**src/rtl/sync_fifo_param.sv**
```systemverilog
// Parametrised single-clock FIFO with almost-full/empty thresholds and sticky error flags.
// Define FIFO_FWFT_EN to get a first-word-fall-through read port instead of a registered one.
module sync_fifo_param #(
   parameter int unsigned DATA_W   = 8,
   parameter int unsigned DEPTH    = 8,
   parameter int unsigned AF_LEVEL = DEPTH - 1,
   parameter int unsigned AE_LEVEL = 1
) (
   input  logic                       clk,
   input  logic                       reset,
   input  logic                       wr_en,
   input  logic [DATA_W-1:0]          wr_data,
   input  logic                       rd_en,
   output logic [DATA_W-1:0]          rd_data,
   output logic                       rd_valid,
   output logic                       full,
   output logic                       empty,
   output logic                       almost_full,
   output logic                       almost_empty,
   output logic [$clog2(DEPTH):0]     count,
   input  logic                       err_clr,
   output logic                       overflow,
   output logic                       underflow
);

   localparam int unsigned AW = $clog2(DEPTH);

   localparam logic [AW:0] DepthCnt = DEPTH[AW:0];
   localparam logic [AW:0] AfLvl    = AF_LEVEL[AW:0];
   localparam logic [AW:0] AeLvl    = AE_LEVEL[AW:0];

   logic [DATA_W-1:0] mem_q [DEPTH];

   logic [AW-1:0] wr_ptr_q, wr_ptr_d;
   logic [AW-1:0] rd_ptr_q, rd_ptr_d;
   logic [AW:0]   count_q, count_d;
   logic          ovf_q, ovf_d;
   logic          unf_q, unf_d;
   logic          rd_acc, wr_acc;

   assign full         = (count_q == DepthCnt);
   assign empty        = (count_q == '0);
   assign almost_full  = (count_q >= AfLvl);
   assign almost_empty = (count_q <= AeLvl);
   assign count        = count_q;
   assign overflow     = ovf_q;
   assign underflow    = unf_q;

   // A write into a full FIFO still fits when a read frees a slot on the same edge.
   assign rd_acc = rd_en && !empty;
   assign wr_acc = wr_en && (!full || rd_acc);

   always_comb begin
      wr_ptr_d = wr_ptr_q;
      rd_ptr_d = rd_ptr_q;
      count_d  = count_q;
      if (wr_acc) begin
         wr_ptr_d = wr_ptr_q + AW'(1);
      end
      if (rd_acc) begin
         rd_ptr_d = rd_ptr_q + AW'(1);
      end
      unique case ({wr_acc, rd_acc})
         2'b10:   count_d = count_q + (AW + 1)'(1);
         2'b01:   count_d = count_q - (AW + 1)'(1);
         default: count_d = count_q;
      endcase
   end

   // Clear wins over a same-cycle rejection.
   always_comb begin
      ovf_d = ovf_q;
      unf_d = unf_q;
      if (err_clr) begin
         ovf_d = 1'b0;
         unf_d = 1'b0;
      end else begin
         if (wr_en && !wr_acc) begin
            ovf_d = 1'b1;
         end
         if (rd_en && !rd_acc) begin
            unf_d = 1'b1;
         end
      end
   end

   always_ff @(posedge clk or posedge reset) begin
      if (reset) begin
         wr_ptr_q <= '0;
         rd_ptr_q <= '0;
         count_q  <= '0;
         ovf_q    <= 1'b0;
         unf_q    <= 1'b0;
      end else begin
         wr_ptr_q <= wr_ptr_d;
         rd_ptr_q <= rd_ptr_d;
         count_q  <= count_d;
         ovf_q    <= ovf_d;
         unf_q    <= unf_d;
      end
   end

   // Storage is deliberately not reset; stale words are never exposed.
   always_ff @(posedge clk) begin
      if (wr_acc) begin
         mem_q[wr_ptr_q] <= wr_data;
      end
   end

`ifdef FIFO_FWFT_EN
   assign rd_data  = mem_q[rd_ptr_q];
   assign rd_valid = !empty;
`else
   logic [DATA_W-1:0] rd_data_q, rd_data_d;
   logic              rd_valid_q, rd_valid_d;

   always_comb begin
      rd_data_d  = rd_data_q;
      rd_valid_d = rd_acc;
      if (rd_acc) begin
         rd_data_d = mem_q[rd_ptr_q];
      end
   end

   always_ff @(posedge clk or posedge reset) begin
      if (reset) begin
         rd_data_q  <= '0;
         rd_valid_q <= 1'b0;
      end else begin
         rd_data_q  <= rd_data_d;
         rd_valid_q <= rd_valid_d;
      end
   end

   assign rd_data  = rd_data_q;
   assign rd_valid = rd_valid_q;
`endif

endmodule
```
**config.mk**
```make
export PLATFORM = asap7
export DESIGN_NAME = sync_fifo_param
export DESIGN_NICKNAME = d
export VERILOG_FILES = /design/src/rtl/sync_fifo_param.sv
export SDC_FILE = /design/constraint.sdc
export NUM_CORES = 1
export LEC_CHECK = 0
export BUFFER_PORTS_ARGS = -buffer_cell BUFx2_ASAP7_75t_R
export CORE_UTILIZATION = 40
export CORNER = BC
export DETAILED_ROUTE_END_ITERATION = 8
export GPL_ROUTABILITY_DRIVEN = 1
export GPL_TIMING_DRIVEN = 0
export SLEW_MARGIN = 20
export SYNTH_ARGS = -nofsm -noshare
export SYNTH_HDL_FRONTEND = slang
export SYNTH_SLANG_ARGS = --single-unit
```
**constraint.sdc**
```tcl
# times in ps, capacitances in fF
create_clock -name clk -period 220 [get_ports clk]
set_clock_uncertainty 10 [all_clocks]
set_input_delay 11 -clock clk [delete_from_list [all_inputs] [get_ports clk]]
set_output_delay 11 -clock clk [all_outputs]
set_load 0.5 [all_outputs]
```
==> results of run 1 <==
kinds of logic (layout without fill, tap and decap cells):
logic type	after synthesis	in the layout	share of synthesized area
buffers and inverters	100	181	0.09727
other	1	21	0.0007134
and+or+nand+nor	148	148	0.2219
DFF	85	85	0.4342
xor gates and xnor gates	5	5	0.01308
AOI/OAI and AO/OA	136	136	0.2328
cells in the final DEF (no fill, tap or decap), types with 9 or more instances in the layout:
cell type and instances:
AND4x1 9, AO21x1 90, BUFx2 79, TIEHIx1 21
NAND2x1 32, AND3x1 47, DFFASRHQNx1 21, NOR2x1 38
OA211x2 11, AND2x2 9, OA21x2 10, INVx1 72
BUFx4 9, DFFHQNx1 64
worst paths after layout:
| kind | from | endpoint | slack (ps) | cells after the start |
|---|---|---|---|---|
| hold / removal | wr_en | wr_ptr_q[0] | 3 | 4 |
| max in group asynchronous | reset | wr_ptr_q[0] | 169 | 4 |
| hold reg to reg | mem_q[6][1] | mem_q[6][1] | 35 | 2 |
| min in group asynchronous | reset | underflow | 7 | 4 |
| setup / recovery | count[1] | mem_q[0][6] | 15 | 8 |
| setup reg to reg | count[1] | mem_q[0][6] | 15 | 8 |
Yosys cell counts (all sizes together) (3+ instances only):
master,number,area share
AO21,90,0.13
INV,72,0.051
DFFHQN,64,0.30
AND3,47,0.067
NOR2,38,0.054
NAND2,32,0.046
BUF,28,0.046
DFFASRHQN,21,0.13
OA211,11,0.021
AND4,10,0.017
OA21,10,0.017
AND2,9,0.013
AO22,8,0.017
OA31,8,0.029
OR3,5,0.0071
OAI21,3,0.0057
OR4,3,0.0050
XNOR2,3,0.0078
timing repair:
item                                   CTS  global route
hold buffers                            33             3
endpoints found under the hold margin   92             3
setup buffers                            0             0
registers in the layout, indices dropped and copies added (netlist names):
signal / flops
underflow: 1
wr_ptr_q: 3
rd_ptr_q: 3
mem_q: 64
count: 4
rd_data: 8
rd_valid: 1
overflow: 1
through the flow:
stage                     setup slack (ps)  cells  hold WS [ps]  power [mW]    util
after floorplan                      28.59    495        -4.971       2.484       -
after global placement               15.25    615         9.288       2.714  0.4479
after detailed placement             15.65    615         9.542       2.727  0.4479
after CTS                            16.32    663        0.1186       3.134  0.4759
after global routing                 11.97    666        0.4372       3.234  0.4774
final                                15.35    666         2.596       3.127  0.4774
critical path, cell delays in order, from the launching register on:
cell and delay, ps:
DFFASRHQNx1 44, BUFx6f 18, NAND3x1 19, OA211x2 26
BUFx3 20, BUFx3 24, NOR2x1 9, AO21x1 16
BUFx2 13
report_power, final:
group	leakage, nW	internal [mW]	switching [mW]
Combinational	25.4	0.747	0.758
Clock	1.46	0.189	0.201
Sequential	12.4	1.06	0.173
Total	39.3	1.99	1.13
layout make-up:
class	instances	area (µm²)
plain buffers	28	2.814
inverters	72	3.149
tie cells	21	0.9185
fillers	769	78.18
clock inverters	2	0.1750
flip-flops and latches	85	26.62
clock buffers	13	1.618
well taps	90	2.624
multi-input cells	289	28.68
repair buffers	66	4.811
metal layers:
| metal | vias to the layer above | share of wire | track usage |
|---|---|---|---|
| M7 | - | 0 | 0 |
| M6 | 0 | 0 | 0 |
| M5 | 0 | 0.010 | 0.01323 |
| M4 | 16 | 0.082 | 0.02747 |
| M3 | 222 | 0.49 | 0.1601 |
| M2 | 2413 | 0.42 | 0.1913 |
| M1 | 1747 | - | - |
==> metrics.csv, run 1 <==
stage,metric,value,unit
detailed_routing,Vias/cell,6.604,
die,Ports,32,
detailed_routing,wire length on M4,110,µm
yosys,Unique masters post-synth,33,
die,core footprint,149.6,µm²
hold_path,hold crit path type,input pin to flip-flop,
die,die area,206.8,µm²
power,P_leak,39.27,nW
finish,share of layout cells above drive strength 1,0.2743,
global_route,global-route usage over all layers,0.08052,
cts,# H-tree levels,3,
cts,Worst-Skew Late Latency,48,ps
die,Die Ht,14.38,µm
cts,post-CTS sizing,0,
yosys,Syn Inst Count,475,
yosys,"Avg Cell Area, Syn",0.1291,µm²
sta,Final min period,204.6,ps
critical_path,Crit path arrival time,242,ps
cts,Sink Count,85,
detailed_routing,initial drt markers,84,
detailed_routing,M3 wire length,654,µm
placed_design,dpl cell area,67.00,µm²
detailed_routing,DR pass1 iterations,3,
cts,TritonCTS clock tree,built,
sta,crit share post-route,0.9302,
cts,Worst-path clk slew,18,ps
flow_run,max-cap violation count,0,
sta,Final Hold Vio Count,0,
sta,total negative slack,0,ps
die,Die W,14.38,µm
power,P per Cell Area,43780,nW/µm²
global_route,grt total ovfl,0,
sta,final setup violating endpoints,0,
detailed_routing,antenna-violating nets left,0,
global_route,first-pass GRT wire length,2083,µm
placed_design,Port Buffer Count,30,
finish,Area Growth Syn to Fin,16.48,%
run_status,outcome,"finished, final reports clean",
sta,Achievable Freq,4886,MHz
detailed_routing,DRT M2 WL,569,µm
yosys,top_reg_cell synth,DFFHQNx1,
yosys,sequential area share after synthesis,0.4342,
placed_design,DP Wirelength,924.9,µm
cts,Clock Tree Root,BUFx4,
detailed_routing,DRC,0,
critical_path,Crit Path Class,flip-flop to flip-flop,
critical_path,critical path launch point type,flip-flop,
placed_design,Final Wtd Congestion,0.5834,
sta,Slew HR,0.5796,
finish,"Design Area, Final",71.41,µm²
detailed_routing,DR WL/cell,2.024,µm
global_route,largest net degree at the start of global routing,22,
sta,RSZ-0062 raised after global routing,no,
die,Initial Util,0.4098,
die,row count,45,
cts,Bufs on Longest Clock Path,2,
detailed_routing,via count,4398,
sta,"Slew Viols, Final",0,
critical_path,Crit. End Element,flip-flop,
sta,Worst-Margin Slew,134.5,ps
yosys,synthesized area,61.31,µm²
finish,nets@finish,585,
finish,# diodes,0,
global_route,vias in the first global route,4002,
yosys,ys async rst share,0.2471,
critical_path,Crit Path Max Fanout,10,
yosys,number of synthesized register bits,85,
critical_path,Required @ worst endpoint,258,ps
detailed_routing,Detailed Route WL,1348,µm
yosys,yosys warns,1,
cts,CTS Buf Count,9,
power,worst vdd ir,0.008775,V
No activity file was read; power rests on OpenSTA's default activity.
==> inputs of run 2 (changes only) <==
--- a/config.mk
+++ b/config.mk
@@ -5,6 +5,7 @@
 export SDC_FILE = /design/constraint.sdc
 export NUM_CORES = 1
 export LEC_CHECK = 0
+export ABC_AREA = 1
 export BUFFER_PORTS_ARGS = -buffer_cell BUFx2_ASAP7_75t_R
 export CORE_UTILIZATION = 40
 export CORNER = BC
==> constraint.sdc (replaced) <==
# times in ps, capacitances in fF
create_clock -name clk -period 230 [get_ports clk]
set_clock_uncertainty 10 [all_clocks]
set_input_delay 11.5 -clock clk [delete_from_list [all_inputs] [get_ports clk]]
set_output_delay 11.5 -clock clk [all_outputs]
set_load 0.5 [all_outputs]
==> run 2 against run 1 <==
Effect of this change:
- synthesized area increased by 16%
- hold slack worse by 1.3 ps
- synthesized cell count is 10% higher
- wire length is 12% higher
- design area increased by 13%
- sequential cell count did not move
- die area up 13%
- fmax shrank 9.3%
- first-iteration DRC count decreased by 26%
- critical path type unchanged
- highest routed layer unchanged
==> metrics.csv, run 2 <==
stage,metric,value,unit,change
global_route,busiest grt layer,M2,,unchanged
run_status,outcome,"finished, final reports clean",,unchanged
sta,Final Hold Vio Count,0,,unchanged
yosys,sequential area share after synthesis,0.3753,,was 0.4342
critical_path,WP buf/inv,3,,was 4
hold_path,hold crit path type,input pin to flip-flop,,unchanged
critical_path,Required @ worst endpoint,262,ps,was 258 ps
die,row count,49,,was 45
sta,Slew HR,0.5846,,was 0.5796
placed_design,DP Wirelength,1083,µm,was 924.9 µm
detailed_routing,DR pass1 iterations,3,,unchanged
detailed_routing,DR WL/cell,2.124,µm,was 2.024 µm
yosys,Synth area leaders,"DFFHQNx1 26%, DFFASRHQNx1 11%, NOR2x2 11%",,"was DFFHQNx1 30%, DFFASRHQNx1 13%, AO21x1 13%"
finish,nets@finish,621,,was 585
die,Initial Util,0.4036,,was 0.4098
cts,Worst-Skew Late Latency,50,ps,was 48 ps
detailed_routing,via count,4755,,"was 4,398"
cts,Bufs on Longest Clock Path,2,,unchanged
global_route,M3 Track Usage GR,0.1543,,was 0.1601
critical_path,Reg-to-Reg Start,count[1],,unchanged
finish,Biggest register,mem_q,,unchanged
global_route,first-pass GRT wire length,2330,µm,was 2083 µm
sta,final setup margin,4.333,ps,was 15.35 ps
sta,"Slew Viols, Final",0,,unchanged
critical_path,Crit. End Element,flip-flop,,unchanged
yosys,synthesized area,70.93,µm²,was 61.31 µm²
die,Die W,15.32,µm,was 14.38 µm
die,Die Ht,15.32,µm,was 14.38 µm
finish,share of layout cells above drive strength 1,0.4796,,was 0.2743
finish,Finished Layout Cells,711,,was 666
critical_path,"Slowest-stage cell, CP",DFFASRHQNx1,,unchanged
finish,Area Growth Syn to Fin,13.40,%,was 16.48%
cts,Worst-path clk slew,22,ps,was 18 ps
global_route,largest net degree at the start of global routing,22,,unchanged
critical_path,critical path launch point type,flip-flop,,unchanged
hold_path,hold_sp,wr_data[6],,was wr_en
detailed_routing,Vias/cell,6.688,,was 6.604
die,die area,234.6,µm²,was 206.8 µm²
critical_path,"most used cell, CP",BUFx6f,,was BUFx3
critical_path,crit-path cells,"NAND2x2, BUFx6f, NOR3x2, AO21x2, BUFx6f, BUFx4f, OA21x2, NOR2x2",,"was BUFx6f, NAND3x1, OA211x2, BUFx3, BUFx3, NOR2x1, AO21x1, BUFx2"
global_route,M4 usage,0.01745,,was 0.02747
sta,final setup violating endpoints,0,,unchanged
sta,crit share post-route,0.9812,,was 0.9302
die,Ports,32,,unchanged
cts,# H-tree levels,3,,unchanged
yosys,most frequent cell after synthesis,AO21x1,,unchanged
finish,Largest register FFs,64,,unchanged
sta,Final min period,225.7,ps,was 204.6 ps
sta,Achievable Freq,4431,MHz,was 4886 MHz
yosys,Syn Inst Count,523,,was 475
global_route,global-route usage over all layers,0.08134,,was 0.08052
die,core footprint,175.7,µm²,was 149.6 µm²
critical_path,"delay-heaviest family, CP",flip-flops,,was buffers and inverters
placed_design,Place WS,0.4420,ps,was 15.65 ps
finish,"commonest non-fill, non-tap cell in the layout",BUFx2,,was AO21x1
global_route,grt M2 use,0.2047,,was 0.1913
yosys,"Avg Cell Area, Syn",0.1356,µm²,was 0.1291 µm²
detailed_routing,antenna-violating nets left,0,,unchanged
global_route,grt total ovfl,0,,unchanged
yosys,Yosys top cell area share,0.2631,,was 0.3044
power,P_leak,47.54,nW,was 39.27 nW
finish,# diodes,0,,unchanged
yosys,Unique masters post-synth,29,,was 33
critical_path,Crit path arrival time,258,ps,was 242 ps
yosys,number of synthesized register bits,85,,unchanged
detailed_routing,Detailed Route WL,1510,µm,was 1348 µm
placed_design,Placed Cells,672,,was 615
sta,Worst-Margin Slew,132.9,ps,was 134.5 ps
yosys,"area leader, netlist",DFFHQNx1,,unchanged
yosys,top_reg_cell synth,DFFHQNx1,,unchanged
yosys,Synth top cells by count,"68 x AO21x1, 64 x DFFHQNx1, 64 x OA21x2",,"was 90 x AO21x1, 72 x INVx1, 64 x DFFHQNx1"
critical_path,Worst Setup SP,count[1],,unchanged
yosys,ys async rst share,0.2471,,unchanged
cts,CTS Buf Count,9,,unchanged
global_route,vias in the first global route,4393,,"was 4,002"
placed_design,Port Buffer Count,31,,was 30
placed_design,Final Wtd Congestion,0.5777,,was 0.5834
yosys,yosys warns,1,,unchanged
cts,Clock Tree Root,BUFx4,,unchanged
detailed_routing,initial drt markers,62,,was 84
power,power consumption,3.470,mW,was 3.127 mW
cts,TritonCTS clock tree,built,,unchanged
sta,total negative slack,0,ps,unchanged
power,P per Cell Area,43140,nW/µm²,"was 43,780 nW/µm²"
critical_path,CP peak stage delay,59,ps,was 44 ps
flow_run,max-cap violation count,0,,unchanged
finish,most frequent cells in the layout,"72 x BUFx2, 68 x AO21x1, 64 x OA21x2, 64 x DFFHQNx1, 53 x NOR2x2",,"was 90 x AO21x1, 79 x BUFx2, 72 x INVx1"
critical_path,Crit Path Class,flip-flop to flip-flop,,unchanged
critical_path,Crit Path Max Fanout,10,,unchanged
detailed_routing,DRC,0,,unchanged
power,worst vdd ir,0.007602,V,was 0.008775 V
cts,Sink Count,85,,unchanged
run 2: cell types whose count changed after synthesis, sizes merged, moves of 11 or more:
cell / delta
AO21: -21
OAI21: +20
AND3: +31
OA211: -11
OA21: +54
NOR2: +38
INV: -30
run 2: path summary, 6_finish.rpt:
kind | end | slack, ps | depth (start not counted)
setup reg to reg | mem_q[5][7] | 4 | 8
hold reg to reg | mem_q[7][3] | 38 | 2
hold / removal | mem_q[7][6] | 1 | 4
max in group asynchronous | count[1] | 180 | 4
setup / recovery | mem_q[5][7] | 4 | 8
min in group asynchronous | rd_data[4] | 3 | 4
run 2: cells by family (layout without fill, tap and decap cells):
family          count (synthesis)  after routing  synth area share
flops                          85             85            0.3753
xor+xnor                        7              7           0.01583
compound gates                161            161            0.2251
simple gates                  189            189            0.2974
buf+inv                        80            150           0.08571
other cells                     1             21         0.0006166
run 2: layout make-up:
cell class	instances	area, µm²
flip-flops and latches	85	26.62
multi-input cells	357	38.19
plain buffers	38	4.243
tie cells	21	0.9185
fillers	897	95.31
repair buffers	54	4.141
clock buffers	10	0.9914
well taps	98	2.858
clock inverters	6	0.5832
inverters	42	1.895
run 2: power by group:
| group | internal (mW) | switching (mW) |
|---|---|---|
| combinational | 0.981 | 0.994 |
| clock | 0.119 | 0.223 |
| sequential | 1.01 | 0.140 |
| total | 2.11 | 1.36 |
run 2: repair_timing:
| action | in CTS | in global routing |
|---|---|---|
| endpoints found under the hold margin | 34 | 0 |
| gates resized for setup | 0 | 3 |
| setup endpoints to repair | 0 | 46 |
| hold buffers | 14 | 0 |
| setup buffers | 0 | 8 |
run 2: worst reg2reg max path: stages (launching register included):
cell and delay [ps]:
DFFASRHQNx1 59, NAND2x2 25, BUFx6f 19, NOR3x2 10, AO21x2 25, BUFx6f 20
BUFx4f 22, OA21x2 22, NOR2x2 8
run 2: per-stage QoR:
| step | hold slack (ps) | utilization | instance area, µm² |
|---|---|---|---|
| after floorplan | 7.520 | - | 71.81 |
| after global placement | 20.04 | 0.4377 | 76.92 |
| after detailed placement | 19.93 | 0.4377 | 76.92 |
| after CTS | 0.1398 | 0.4525 | 79.52 |
| after global routing | 0.2468 | 0.4577 | 80.44 |
| final | 1.277 | 0.4577 | 80.44 |
run 2: layer usage:
layer | up-vias | share of wire | wire (µm)
M7 | - | 0 | 0
M6 | 0 | 0 | 0
M5 | 0 | 0.017 | 26
M4 | 22 | 0.070 | 105
M3 | 211 | 0.47 | 709
M2 | 2636 | 0.44 | 669
M1 | 1886 | - | -
